## src/rtl/usr_pkg.sv

```systemverilog
// Shared types for the universal shift register: operation modes and counter sizing.
// Optional rotate support is enabled by defining USR_ROTATE_EN.
package usr_pkg;

    typedef enum logic [1:0] {
        HOLD        = 2'd0,
        SHIFT_LEFT  = 2'd1,
        SHIFT_RIGHT = 2'd2,
        LOAD        = 2'd3
    } usr_mode_e;

    // Counter must hold 0..DEPTH even though it wraps before reaching DEPTH.
    function automatic int cnt_width(input int depth);
        return $clog2(depth + 1);
    endfunction

endpackage

```

## src/rtl/usr_if.sv

```systemverilog
// Control/data bundle for universal_shift_register; rotate exists only with USR_ROTATE_EN.
// word_valid is a one-cycle pulse with no ready: the consumer must take it the cycle it is high.
interface usr_if #(
    parameter int LANES = 1,
    parameter int DEPTH = 8
);
    localparam int CW = $clog2(DEPTH + 1);

    logic                   en;
    logic [1:0]             mode;
    logic [LANES-1:0]       in;
    logic [LANES*DEPTH-1:0] load_data;
    logic [LANES*DEPTH-1:0] out;
    logic [LANES-1:0]       serial_out;
    logic                   word_valid;
    logic [CW-1:0]          shift_count;
`ifdef USR_ROTATE_EN
    logic                   rotate;
`endif

    modport master (
`ifdef USR_ROTATE_EN
        output rotate,
`endif
        output en, mode, in, load_data,
        input  out, serial_out, word_valid, shift_count
    );

    modport slave (
`ifdef USR_ROTATE_EN
        input  rotate,
`endif
        input  en, mode, in, load_data,
        output out, serial_out, word_valid, shift_count
    );

endinterface

```

## src/rtl/usr_lane.sv

```systemverilog
// One DEPTH-bit lane: left/right shift, parallel load, and the bit leaving on the current shift.
module usr_lane
    import usr_pkg::*;
#(
    parameter int DEPTH = 8
) (
    input  logic             clk,
    input  logic             reset,
    input  logic             en,
    input  usr_mode_e        mode,
    input  logic             sin,
    input  logic             rotate,
    input  logic [DEPTH-1:0] load_val,
    output logic [DEPTH-1:0] q,
    output logic             sout
);

    logic fill;

    always_comb begin
        sout = 1'b0;
        case (mode)
            SHIFT_LEFT:  sout = q[DEPTH-1];
            SHIFT_RIGHT: sout = q[0];
            default:     sout = 1'b0;
        endcase
    end

    // Rotation feeds the outgoing bit back into the opposite end.
    assign fill = rotate ? sout : sin;

    always_ff @(posedge clk) begin
        if (reset) begin
            q <= '0;
        end else if (en) begin
            case (mode)
                SHIFT_LEFT:  q <= {q[DEPTH-2:0], fill};
                SHIFT_RIGHT: q <= {fill, q[DEPTH-1:1]};
                LOAD:        q <= load_val;
                default:     q <= q;
            endcase
        end
    end

endmodule

```

## src/rtl/universal_shift_register.sv

```systemverilog
// Multi-lane universal shift register with a shared word counter and word_valid pulse.
// Define USR_ROTATE_EN to add the rotate input.
module universal_shift_register
    import usr_pkg::*;
#(
    parameter int LANES = 1,
    parameter int DEPTH = 8
) (
    input logic  clk,
    input logic  reset,
    usr_if.slave bus
);

    localparam int CW = cnt_width(DEPTH);
    localparam logic [CW-1:0] LAST = CW'(DEPTH - 1);

    usr_mode_e              mode;
    logic                   rotate;
    logic                   shifting;
    logic [LANES*DEPTH-1:0] q_all;
    logic [LANES-1:0]       sout_all;
    logic [CW-1:0]          cnt;
    logic                   wv;

    assign mode = usr_mode_e'(bus.mode);

`ifdef USR_ROTATE_EN
    assign rotate = bus.rotate;
`else
    assign rotate = 1'b0;
`endif

    assign shifting = bus.en && (mode == SHIFT_LEFT || mode == SHIFT_RIGHT);

    for (genvar k = 0; k < LANES; k++) begin : g_lane
        usr_lane #(.DEPTH(DEPTH)) u_lane (
            .clk      (clk),
            .reset    (reset),
            .en       (bus.en),
            .mode     (mode),
            .sin      (bus.in[k]),
            .rotate   (rotate),
            .load_val (bus.load_data[k*DEPTH +: DEPTH]),
            .q        (q_all[k*DEPTH +: DEPTH]),
            .sout     (sout_all[k])
        );
    end

    // Direction changes do not disturb the count; only LOAD and reset clear it.
    always_ff @(posedge clk) begin
        if (reset) begin
            cnt <= '0;
            wv  <= 1'b0;
        end else begin
            wv <= 1'b0;
            if (shifting) begin
                if (cnt == LAST) begin
                    cnt <= '0;
                    wv  <= 1'b1;
                end else begin
                    cnt <= cnt + 1'b1;
                end
            end else if (bus.en && mode == LOAD) begin
                cnt <= '0;
            end
        end
    end

    assign bus.out         = q_all;
    assign bus.serial_out  = sout_all;
    assign bus.word_valid  = wv;
    assign bus.shift_count = cnt;

endmodule

```

## src/flat_wrapper.sv

```systemverilog
// flat-port wrapper written by rule: the top's interface ports become plain ports
module universal_shift_register_flat import usr_pkg::*;
#(
    parameter int LANES = 1,
    parameter int DEPTH = 8
)
  (clk, reset, bus_en, bus_mode, bus_in, bus_load_data, bus_out, bus_serial_out, bus_word_valid, bus_shift_count);
  usr_if #(.LANES(LANES), .DEPTH(DEPTH)) bus_i ();
  input logic clk;
  input logic reset;
  input wire logic [$bits(bus_i.en)-1:0] bus_en;
  input wire logic [$bits(bus_i.mode)-1:0] bus_mode;
  input wire logic [$bits(bus_i.in)-1:0] bus_in;
  input wire logic [$bits(bus_i.load_data)-1:0] bus_load_data;
  output wire logic [$bits(bus_i.out)-1:0] bus_out;
  output wire logic [$bits(bus_i.serial_out)-1:0] bus_serial_out;
  output wire logic [$bits(bus_i.word_valid)-1:0] bus_word_valid;
  output wire logic [$bits(bus_i.shift_count)-1:0] bus_shift_count;
  assign bus_i.en = bus_en;
  assign bus_i.mode = bus_mode;
  assign bus_i.in = bus_in;
  assign bus_i.load_data = bus_load_data;
  assign bus_out = bus_i.out;
  assign bus_serial_out = bus_i.serial_out;
  assign bus_word_valid = bus_i.word_valid;
  assign bus_shift_count = bus_i.shift_count;
  universal_shift_register #(.LANES(LANES), .DEPTH(DEPTH)) u_core (.clk(clk), .reset(reset), .bus(bus_i));
endmodule
```

## config.mk

```make
export PLATFORM = ihp-sg13g2
export DESIGN_NAME = universal_shift_register_flat
export DESIGN_NICKNAME = d
export VERILOG_FILES = /design/src/rtl/usr_pkg.sv /design/src/rtl/usr_if.sv /design/src/rtl/usr_lane.sv /design/src/rtl/universal_shift_register.sv /design/src/flat_wrapper.sv
export SDC_FILE = /design/constraint.sdc
export NUM_CORES = 1
export LEC_CHECK = 0
export BUFFER_PORTS_ARGS = -buffer_cell sg13g2_buf_2
export CAP_MARGIN = 40
export CORE_MARGIN = 20
export CORE_UTILIZATION = 35
export CTS_CLUSTER_DIAMETER = 200
export DETAILED_ROUTE_END_ITERATION = 10
export GPL_ROUTABILITY_DRIVEN = 0
export PLACE_DENSITY_LB_ADDON = 0.15
export SLEW_MARGIN = 20
export SYNTH_ARGS = -nofsm -noshare
export SYNTH_HDL_FRONTEND = slang
export SYNTH_SLANG_ARGS = --single-unit
```

## constraint.sdc

```tcl
create_clock -name clk -period 1.1 [get_ports clk]
set_input_delay 0.055 -clock clk [delete_from_list [all_inputs] [get_ports clk]]
set_output_delay 0.055 -clock clk [all_outputs]
set_load 0.005 [all_outputs]
```

After elaboration in Yosys (flattened, before gate mapping). Cells that the tools add are included.

Register bits after elaboration: 13. Input port bits: 14. Output and inout bits: 14. Word-level logic and storage cells: 22.

Add/sub/neg operators: 1. Equality and inequality tests: 4. Mux-type cells: 6. Bitwise gates (word level): 1. Reduce and logical (&&, ||, !) cells: 7.

Operator list (number): one-hot mux 8 bit (3 select lines) (1); 2-to-1 mux 4 bit (3); adder 4 x 1 -> 4 bit, second input constant (1); == test 2 bit, second input constant (2); == test 4 x 3 -> 1 bit, second input constant (1); nonzero test 3 bit (1); == test 2 x 1 -> 1 bit, second input constant (1); logical AND 1 bit (2); one-hot mux 1 bit (2 select lines) (1); AND reduction 2 bit (1); nonzero test 2 bit (1); OR reduction 2 bit (1); logical OR 1 bit (1); 2-to-1 mux 1 bit (1); inverter 1 bit (1).

Longest topological paths before layout. Gate-level depths: netlist of the first run.

Word-level depth: 5. Gate-level depth with buffers: 4. Mapped depth without buffers: 3.

Modules after synthesis. A second synthesis of the first run with hierarchy kept.

Cell total of the unflattened synthesis: 89. Area total of the unflattened synthesis: 1398.9 um^2.

By module, submodules not included: usr_lane (times used 1, cells each 61, area each 936.2 um^2, sequential area each 391.9 um^2); universal_shift_register (times used 1, cells each 28, area each 462.7 um^2, sequential area each 244.9 um^2).

Worst setup path before layout of the first run. OpenSTA, ideal clock, no wires.

Kind: register to register. Start: reg u_core.cnt[0], in the netlist u_core.bus.shift_count[0]. End: reg u_core.cnt[2], in the netlist u_core.bus.shift_count[2]. Setup time: 126 ps. Arrival time: 489 ps. Required time: 974 ps. Setup slack: 485 ps. Stages on the path, launching flop included: 4. Path buffers: 0. Clock period less this slack: 615 ps. Path through: dfrbpq_1 nand3_1 o21ai_1 a21oi_1.

Cells in the longest elaborated chain, start to end: 3. Elaborated cells between the ends (all ways): 4. Those cells by class: add/sub: 1; eq/ne: 1; mux: 2.

RTL lines: from (decl) (RTL line universal_shift_register.sv:22) `logic [CW-1:0] cnt;`; from (signal assigned) (RTL line universal_shift_register.sv:61) `cnt <= cnt + 1'b1;`; adder 4 x 1 -> 4 bit / == test 4 x 3 -> 1 bit (equally long branches) (RTL line universal_shift_register.sv:61, universal_shift_register.sv:57); 2-to-1 mux 4 bit * (RTL line universal_shift_register.sv:57) `if (cnt == LAST) begin`; 2-to-1 mux 4 bit * (RTL line universal_shift_register.sv:56) `if (shifting) begin`.

Every way passes the cells marked *; elsewhere a longest branch is shown, timed or not. A chain may end at the register's enable or synchronous reset.

Worst setup path after layout of the first run. Ends and elaborated chain as after synthesis.

==> metrics.md, run 1 <==
| Metric | Value |
|---|---|
| GR Util All Layers | `0.0403` |
| DPL Wire Length | `2.34 mm` |
| Area grow syn2layout | `25.5%` |
| Worst path arrival time | `0.78 ns` |
| I/O pin count | `28` |
| Setup crit end kind | `register` |
| Syn avg cell area | `16.2 sq um` |
| Yosys cell types | `21` |
| Max Fanout on Critical Path | `6` |
| Switching power | `0.000179 W` |
| Max IR drop VDD | `2.52 mV` |
| Final Max Tran Viols | `0` |
| Drt pass-1 iters | `4` |
| Total wire length | `2.88 mm` |
| Crit-path max cell delay | `0.25 ns` |
| Drt wl/cell | `22.3 um` |
| Sequential power share | `0.702` |
| Vias in the first global route | `759` |
| Final Hold Vio Count | `0` |
| WHS | `0.0546 ns` |
| TritonCTS clock tree | `built` |
| F_max | `1.39 GHz` |
| Layout cell share with drive strength beyond 1 | `0.248` |
| Clock Sinks | `13` |
| Max Cap Viol | `0` |
| Delay-heaviest family, CP | `flip-flops` |
| Seq/Total Area, Yosys | `0.463` |
| # H-tree levels | `1` |
| PortBufs | `27` |
| Headroom to the max-slew limit | `0.879` |
| Clock latency on the worst-skew pair | `0.18 ns` |
| Routed Antenna Nets | `0` |
| Via density | `5.62` |
| R2R Setup Slk | `0.38 ns` |
| Die W | `103 um` |
| # rows | `15` |
| DR iter-0 viols | `32` |
| Pint | `0.000789 W` |
| Fillers | `221` |
| Clock network power share | `0.165` |
| Die Y | `103 um` |
| Setup TNS | `0 ns` |
| Area of the die | `10500 sq um` |
| Total power | `0.000968 W` |
| # setup viols final | `0` |
| Wire length of the first global-routing pass | `4.67 mm` |
| Mapped Area | `1380 sq um` |
| Antenna violations before repair | `0` |
| Logic gate share of total power | `0.133` |
| Worst hold path type | `input port to register` |
| CTS root buf | `buf_2` |
| Hold_buf cts | `0` |
| Total setup buffers inserted after CTS | `0` |
| Clock Skew | `0.0113 ns` |
| Ys Warns | `1` |
| Measured slew at the worst slew-check pin | `0.304 ns` |
| Worst setup SP type | `register` |
| Tcrit/Tclk final | `0.652` |
| CTS-repair resized insts | `0` |
| CP max stage cell | `dfrbpq_1` |
| TAP cells | `0` |
| Status | `finished, final reports clean` |
| Worst EP required | `1.16 ns` |
| RSZ-0062 raised after global routing | `no` |
| Net Sw Frac | `0.184` |
| Pwr dens | `561 nW/um^2` |
| WP buf/inv | `0` |
| Most common cell after layout, fill and taps aside | `buf_2` |
| CP Class | `register to register` |
| Max-fanout violation count | `0` |
| CTS clk-pin slew, worst paths | `0.09 ns` |
| Gr ovfl total | `0` |
| Initial Util | `0.389` |
| Most frequent cells in the layout | `buf_2 (31), nor2_1 (17), dfrbpq_1 (13), tiehi (13), nor2b_1 (10)` |
| Ant diodes | `0` |
| Clk buf depth | `2` |
| Instance count of the mapped netlist | `85` |
| Pin count of the biggest net entering global routing | `9` |
| DR vias | `725` |
| Leakage power | `118 nW` |
| DRC violations left | `0` |
| Core Box Area | `3540 sq um` |
| Final min period | `0.718 ns` |
| CTS buffer count | `3` |
| Final Net Count | `144` |
| Crit-path cells | `nand3_1, o21ai_1, a21oi_1` |
| Seq cells post-synth | `13` |
| Final Util | `0.488` |
-- logic make-up after synthesis --
logic type	share of synthesized area
compound gates	0.0580
buf+inv	0.0501
flops	0.463
mux	0.106
other cells	0.00528
simple gates	0.318
-- area by class of cell --
cell class                 instances  area [sq um]  area share
clock inverter                     1          5.44     0.00315
timing repair buffer              32           283       0.164
sequential                        13           637       0.369
clock buffer                       3          27.2      0.0158
inverter                           3          16.3     0.00946
multi-input combinational         64           662       0.384
tie                               13          94.3      0.0547
-- final timing paths --
kind	from	end	cells after the start
min reg2reg	u_core.bus.shift_count[3]	u_core.bus.word_valid	1
max	u_core.bus.shift_count[0]	u_core.bus.shift_count[2]	3
min	reset	u_core.bus.word_valid	2
max reg2reg	u_core.bus.shift_count[0]	u_core.bus.shift_count[2]	3
-- metrics by stage --
stage                     area (sq um)  cells  worst slack, ns
after global routing              1730    129            0.321
after floorplan                   1460     97            0.485
final                             1730    129            0.382
after global placement            1690    125            0.328
after CTS                         1730    129            0.374
after detailed placement          1690    125            0.258
-- power groups by stage --
stage	sequential, W	clock (W)	combinational (W)
floorplan	0.000690	0	0.0000764
global placement	0.000694	0	0.000127
detailed placement	0.000694	0	0.000128
CTS	0.000679	0.000164	0.000128
global route	0.000680	0.000184	0.000144
finish	0.000679	0.000160	0.000129
-- state kept, by name (all words and copies together) (netlist names) --
name                    flops
u_core.bus.word_valid       1
u_core.g_lane.u_lane.q      8
u_core.bus.shift_count      4
-- cell usage after synthesis (all sizes together) --
master | instances | area, sq um
a21oi | 1 | 9.07
a221oi | 1 | 14.5
a22oi | 1 | 10.8
buf | 4 | 52.6
dfrbpq | 13 | 637
inv | 3 | 16.3
mux2 | 8 | 145
nand2 | 3 | 21.8
nand2b | 1 | 9.07
nand3 | 2 | 18.1
nand3b | 3 | 38.1
nor2 | 17 | 123
nor2b | 10 | 90.7
nor3 | 1 | 16.3
nor4 | 9 | 98.0
o21ai | 5 | 45.4
or2 | 1 | 9.07
or3 | 1 | 12.7
tiehi | 1 | 7.26
-- routing by layer --
metal / GRT usage / share of wire / wire length (um)
Metal2: 0.102 / 0.51 / 1480
Metal3: 0.0637 / 0.47 / 1340
Metal4: 0 / 0.017 / 48
Metal5: 0 / 0.0024 / 7
Power figures use the tool's default switching activity.
==> run 2, diff against run 1 <==
Clock period 1.1 ns to 0.8 ns, I/O delays scaled along.
==> run 2 against run 1 <==
Net effect: clock power grew 37%; via count shrank 3.9%; combinational power grew 36%; cell area grew 0.32%; count of clock-buffer cells in the layout is the same; global-route usage shrank 0.18 points; register-to-register slack lost 0.29 ns; clock skew shrank 0.0039 ns; critical path type unchanged; critical endpoint unchanged; highest routed layer is now Metal4.
==> metrics.md, run 2 (synthesis results as in run 1) <==
| Metric | Value |
|---|---|
| Wire length of the first global-routing pass | `4.46 mm` |
| Top sig layer | `Metal4` |
| Final Net Count | `144` |
| DRC violations left | `0` |
| Pwr dens | `768 nW/um^2` |
| Delay-heaviest family, CP | `flip-flops` |
| Metal4 WL | `4 um` |
| Total wire length | `2.77 mm` |
| Switching power | `0.000243 W` |
| CTS buffer count | `3` |
| Max-fanout violation count | `0` |
| # setup viols final | `0` |
| Biggest register | `u_core.g_lane.u_lane.q` |
| CTS-repair resized insts | `0` |
| RSZ-0062 raised after global routing | `no` |
| CTS root buf | `buf_2` |
| Initial Util | `0.389` |
| Setup TNS | `0 ns` |
| Pint | `0.00109 W` |
| Final min period | `0.712 ns` |
| Most common cell after layout, fill and taps aside | `buf_2` |
| Clk buf depth | `2` |
| CTS clk-pin slew, worst paths | `0.07 ns` |
| Total power | `0.00133 W` |
| Worst EP required | `0.86 ns` |
| # H-tree levels | `1` |
| Crit-path cells | `nand3_1, o21ai_1, a21oi_1` |
| Clock Skew | `0.00740 ns` |
| Worst setup SP type | `register` |
| Routed Antenna Nets | `0` |
| Clock latency on the worst-skew pair | `0.18 ns` |
| DP Area | `1700 sq um` |
| Total setup buffers inserted after CTS | `0` |
| Metal3 WL | `1.30 mm` |
| DPL Wire Length | `2.25 mm` |
| Max Cap Viol | `0` |
| Crit-path max cell delay | `0.25 ns` |
| Hold_buf cts | `0` |
| Pin count of the biggest net entering global routing | `9` |
| Most frequent cells in the layout | `buf_2 (30), nor2_1 (17), dfrbpq_1 (13), tiehi (13), nor2b_1 (10)` |
| Antenna violations before repair | `0` |
| Drt wl/cell | `21.5 um` |
| TAP cells | `0` |
| # rows | `15` |
| Sequential power share | `0.702` |
| Max IR drop VDD | `8.40 mV` |
| FF/Latch Area | `637 sq um` |
| GR Util All Layers | `0.0385` |
| Status | `finished, final reports clean` |
| Area grow syn2layout | `25.9%` |
| Measured slew at the worst slew-check pin | `0.309 ns` |
| Die Y | `103 um` |
| DR iter-0 viols | `19` |
| Via density | `5.40` |
| Ant diodes | `0` |
| Net Sw Frac | `0.183` |
| PortBufs | `27` |
| Worst path arrival time | `0.77 ns` |
| Layout cell share with drive strength beyond 1 | `0.248` |
| DR vias | `697` |
| Clock network power share | `0.166` |
| Routed length on Metal2 | `1.47 mm` |
| Leakage power | `117 nW` |
| Final Util | `0.489` |
| Final Max Tran Viols | `0` |
| Fin area | `1730 sq um` |
| Gr ovfl total | `0` |
| Logic gate share of total power | `0.132` |
| Drt pass-1 iters | `3` |
| Multi-input logic area | `662 sq um` |
| Clock Sinks | `13` |
| Largest register FFs | `8` |
| Headroom to the max-slew limit | `0.877` |
| Core Box Area | `3540 sq um` |
| WP buf/inv | `0` |
| Area of the die | `10500 sq um` |
| Final Hold Vio Count | `0` |
| Fillers | `222` |
| Tcrit/Tclk final | `0.890` |
| I/O pin count | `28` |
| F_max | `1.40 GHz` |
| CP Class | `register to register` |
| Vias in the first global route | `717` |
| R2R Setup Slk | `0.09 ns` |
| Setup crit end kind | `register` |
| CP max stage cell | `dfrbpq_1` |
| TritonCTS clock tree | `built` |
| Max Fanout on Critical Path | `6` |
| Die W | `103 um` |
| Worst hold path type | `input port to register` |
[run 2: changes by cell type in the layout (fill, tap and decap cells not counted)]
cell,delta
buf_4,+1
buf_2,-1
[run 2: through the flow]
stage	setup slack, ns	hold WS [ns]	std cells
after floorplan	0.185	0.101	97
after global placement	0.0711	0.218	125
after detailed placement	0.0649	0.218	125
after CTS	0.0702	0.0289	129
after global routing	0.0142	0.0248	129
final	0.0882	0.0300	129
[run 2: area by class of cell]
| type | count | share of cell area |
|---|---|---|
| Multi-Input combinational cell | 64 | 0.383 |
| Tie cell | 13 | 0.0545 |
| Sequential cell | 13 | 0.368 |
| Clock buffer | 3 | 0.0157 |
| Timing Repair Buffer | 32 | 0.167 |
| Inverter | 3 | 0.00943 |
| Clock inverter | 1 | 0.00314 |
[run 2: final timing paths]
kind | cells past startpoint | end | start
hold reg to reg | 1 | u_core.bus.word_valid | u_core.bus.shift_count[3]
setup reg to reg | 3 | u_core.bus.shift_count[2] | u_core.bus.shift_count[0]
hold / removal | 2 | u_core.bus.shift_count[3] | reset
setup / recovery | 3 | u_core.bus.shift_count[2] | u_core.bus.shift_count[0]
[run 2: power groups by stage]
stage               Clock [W]  Sequential, W  Combinational, W
floorplan                   0       0.000949          0.000105
global placement            0       0.000954          0.000175
detailed placement          0       0.000954          0.000176
CTS                  0.000228       0.000934          0.000177
global route         0.000254       0.000937          0.000196
finish               0.000220       0.000933          0.000176
[run 2: per-layer routing]
layer / track usage / vias up
Metal5: 0 / -
Metal4: 0 / 0
Metal3: 0.0637 / 2
Metal2: 0.0942 / 316
Metal1: - / 379
[run 2: worst reg2reg max path, stage by stage (launching register included)]
cell      delay (ns)
dfrbpq_1        0.25
nand3_1         0.12
o21ai_1         0.17
a21oi_1         0.06
==> run 3, diff against run 2 <==
Clock period 0.8 ns to 0.86 ns, I/O delays scaled along.
==> run 3 against run 2 <==
Net effect: wire length down 0.76%; non-clock buffer count is the same; via count is 3.7% lower; cell count unchanged; count of clock-buffer cells in the layout did not move; total power fell by 7.2%; fmax grew 3.5%; sequential share of layout area unchanged; sequential power is 6.9% lower; sequential cell count is the same; cell area unchanged; first-iteration DRC count grew 140%; largest cell class unchanged.
==> metrics.md, run 3 (synthesis results as in run 1) <==
| Metric | Value |
|---|---|
| Status | `finished, final reports clean` |
| Area grow syn2layout | `25.9%` |
| Fillers | `226` |
| Clock Skew | `0.0137 ns` |
| DPL Wire Length | `2.26 mm` |
| Core Box Area | `3540 sq um` |
| Layout Cells excl Fill | `129` |
| Most common cell after layout, fill and taps aside | `buf_2` |
| # rows | `15` |
| Sequential power share | `0.704` |
| Drt pass-1 iters | `3` |
| Final Hold Vio Count | `0` |
| Final min period | `0.688 ns` |
| Vias in the first global route | `741` |
| Ant diodes | `0` |
| Total setup buffers inserted after CTS | `0` |
| GR Util All Layers | `0.0377` |
| Max Fanout on Critical Path | `6` |
| TAP cells | `0` |
| Via density | `5.20` |
| TritonCTS clock tree | `built` |
| CTS clk-pin slew, worst paths | `0.07 ns` |
| Hold_buf cts | `0` |
| Setup TNS | `0 ns` |
| CP Class | `register to register` |
| I/O pin count | `28` |
| Measured slew at the worst slew-check pin | `0.303 ns` |
| Pin count of the biggest net entering global routing | `9` |
| Worst setup SP type | `register` |
| Leakage power | `117 nW` |
| CTS buffer count | `3` |
| Clk buf depth | `2` |
| Pint | `0.00101 W` |
| # setup viols final | `0` |
| Largest register FFs | `8` |
| Gr ovfl total | `0` |
| Switching power | `0.000223 W` |
| Most frequent cells in the layout | `buf_2 (30), nor2_1 (17), dfrbpq_1 (13), tiehi (13), nor2b_1 (10)` |
| Routed Antenna Nets | `0` |
| Initial Util | `0.389` |
| DR vias | `671` |
| Die W | `103 um` |
| Area of the die | `10500 sq um` |
| Clock Sinks | `13` |
| CTS root buf | `buf_2` |
| Biggest register | `u_core.g_lane.u_lane.q` |
| CTS-repair resized insts | `0` |
| Setup crit end kind | `register` |
| Layout cell share with drive strength beyond 1 | `0.248` |
| Antenna violations before repair | `0` |
| Worst hold path type | `input port to register` |
| Max IR drop VDD | `2.62 mV` |
| PortBufs | `27` |
| Total wire length | `2.75 mm` |
| Wire length of the first global-routing pass | `4.38 mm` |
| Drt wl/cell | `21.3 um` |
| Worst path arrival time | `0.74 ns` |
| # H-tree levels | `1` |
| Headroom to the max-slew limit | `0.879` |
| WHS | `0.0425 ns` |
| RSZ-0062 raised after global routing | `no` |
| DRC violations left | `0` |
| Worst EP required | `0.92 ns` |
| Final Max Tran Viols | `0` |
| Max Cap Viol | `0` |
| DR iter-0 viols | `45` |
| Die Y | `103 um` |
| F_max | `1.45 GHz` |
| Clock network power share | `0.164` |
| Pwr dens | `713 nW/um^2` |
| Max-fanout violation count | `0` |
| DP Cell Count | `125` |
| Tcrit/Tclk final | `0.800` |
| Net Sw Frac | `0.181` |
| Final Net Count | `144` |
| Clock latency on the worst-skew pair | `0.18 ns` |
| Logic gate share of total power | `0.132` |
run 3: cell type report:
cell class,count,area (sq um),area share
clock buffers,3,27.2,0.0157
clock inverters,1,5.44,0.00314
multi-input cells,64,662,0.383
flip-flops and latches,13,637,0.368
repair buffers,32,288,0.167
inverters,3,16.3,0.00943
tie cells,13,94.3,0.0545
run 3: power by group through the flow:
stage / combinational [W] / sequential [W] / clock (W)
final: 0.000163 / 0.000869 / 0.000202
after global routing: 0.000183 / 0.000871 / 0.000231
after CTS: 0.000164 / 0.000869 / 0.000208
after detailed placement: 0.000164 / 0.000888 / 0
after global placement: 0.000164 / 0.000887 / 0
after floorplan: 0.0000977 / 0.000883 / 0
run 3: worst max-delay path: stages, from the launching register on:
cell	delay [ns]
dfrbpq_1	0.25
nand3_1	0.12
o21ai_1	0.15
a21oi_1	0.05
run 3: per-stage QoR:
stage	cell area [sq um]	setup slack, ns	util	total power [W]
after floorplan	1460	0.245	-	0.000980
after global placement	1700	0.121	0.480	0.00105
after detailed placement	1700	0.110	0.480	0.00105
after CTS	1730	0.163	0.489	0.00124
after global routing	1730	0.0867	0.489	0.00129
final	1730	0.172	0.489	0.00123
run 3: routing by layer:
metal | up-vias | track usage | wire length [um]
Metal3 | 4 | 0.0630 | 1250
Metal2 | 289 | 0.0914 | 1480
Metal5 | - | 0 | 0
Metal4 | 0 | 0 | 25
Metal1 | 378 | - | -
run 3: worst paths after layout:
check / depth (start not counted) / endpoint / slack [ns] / from
setup / recovery: 3 / u_core.bus.shift_count[2] / 0.17 / u_core.bus.shift_count[0]
hold / removal: 2 / u_core.bus.shift_count[3] / 0.04 / reset
setup reg to reg: 3 / u_core.bus.shift_count[2] / 0.17 / u_core.bus.shift_count[0]
hold reg to reg: 1 / u_core.bus.word_valid / 0.29 / u_core.bus.shift_count[3]
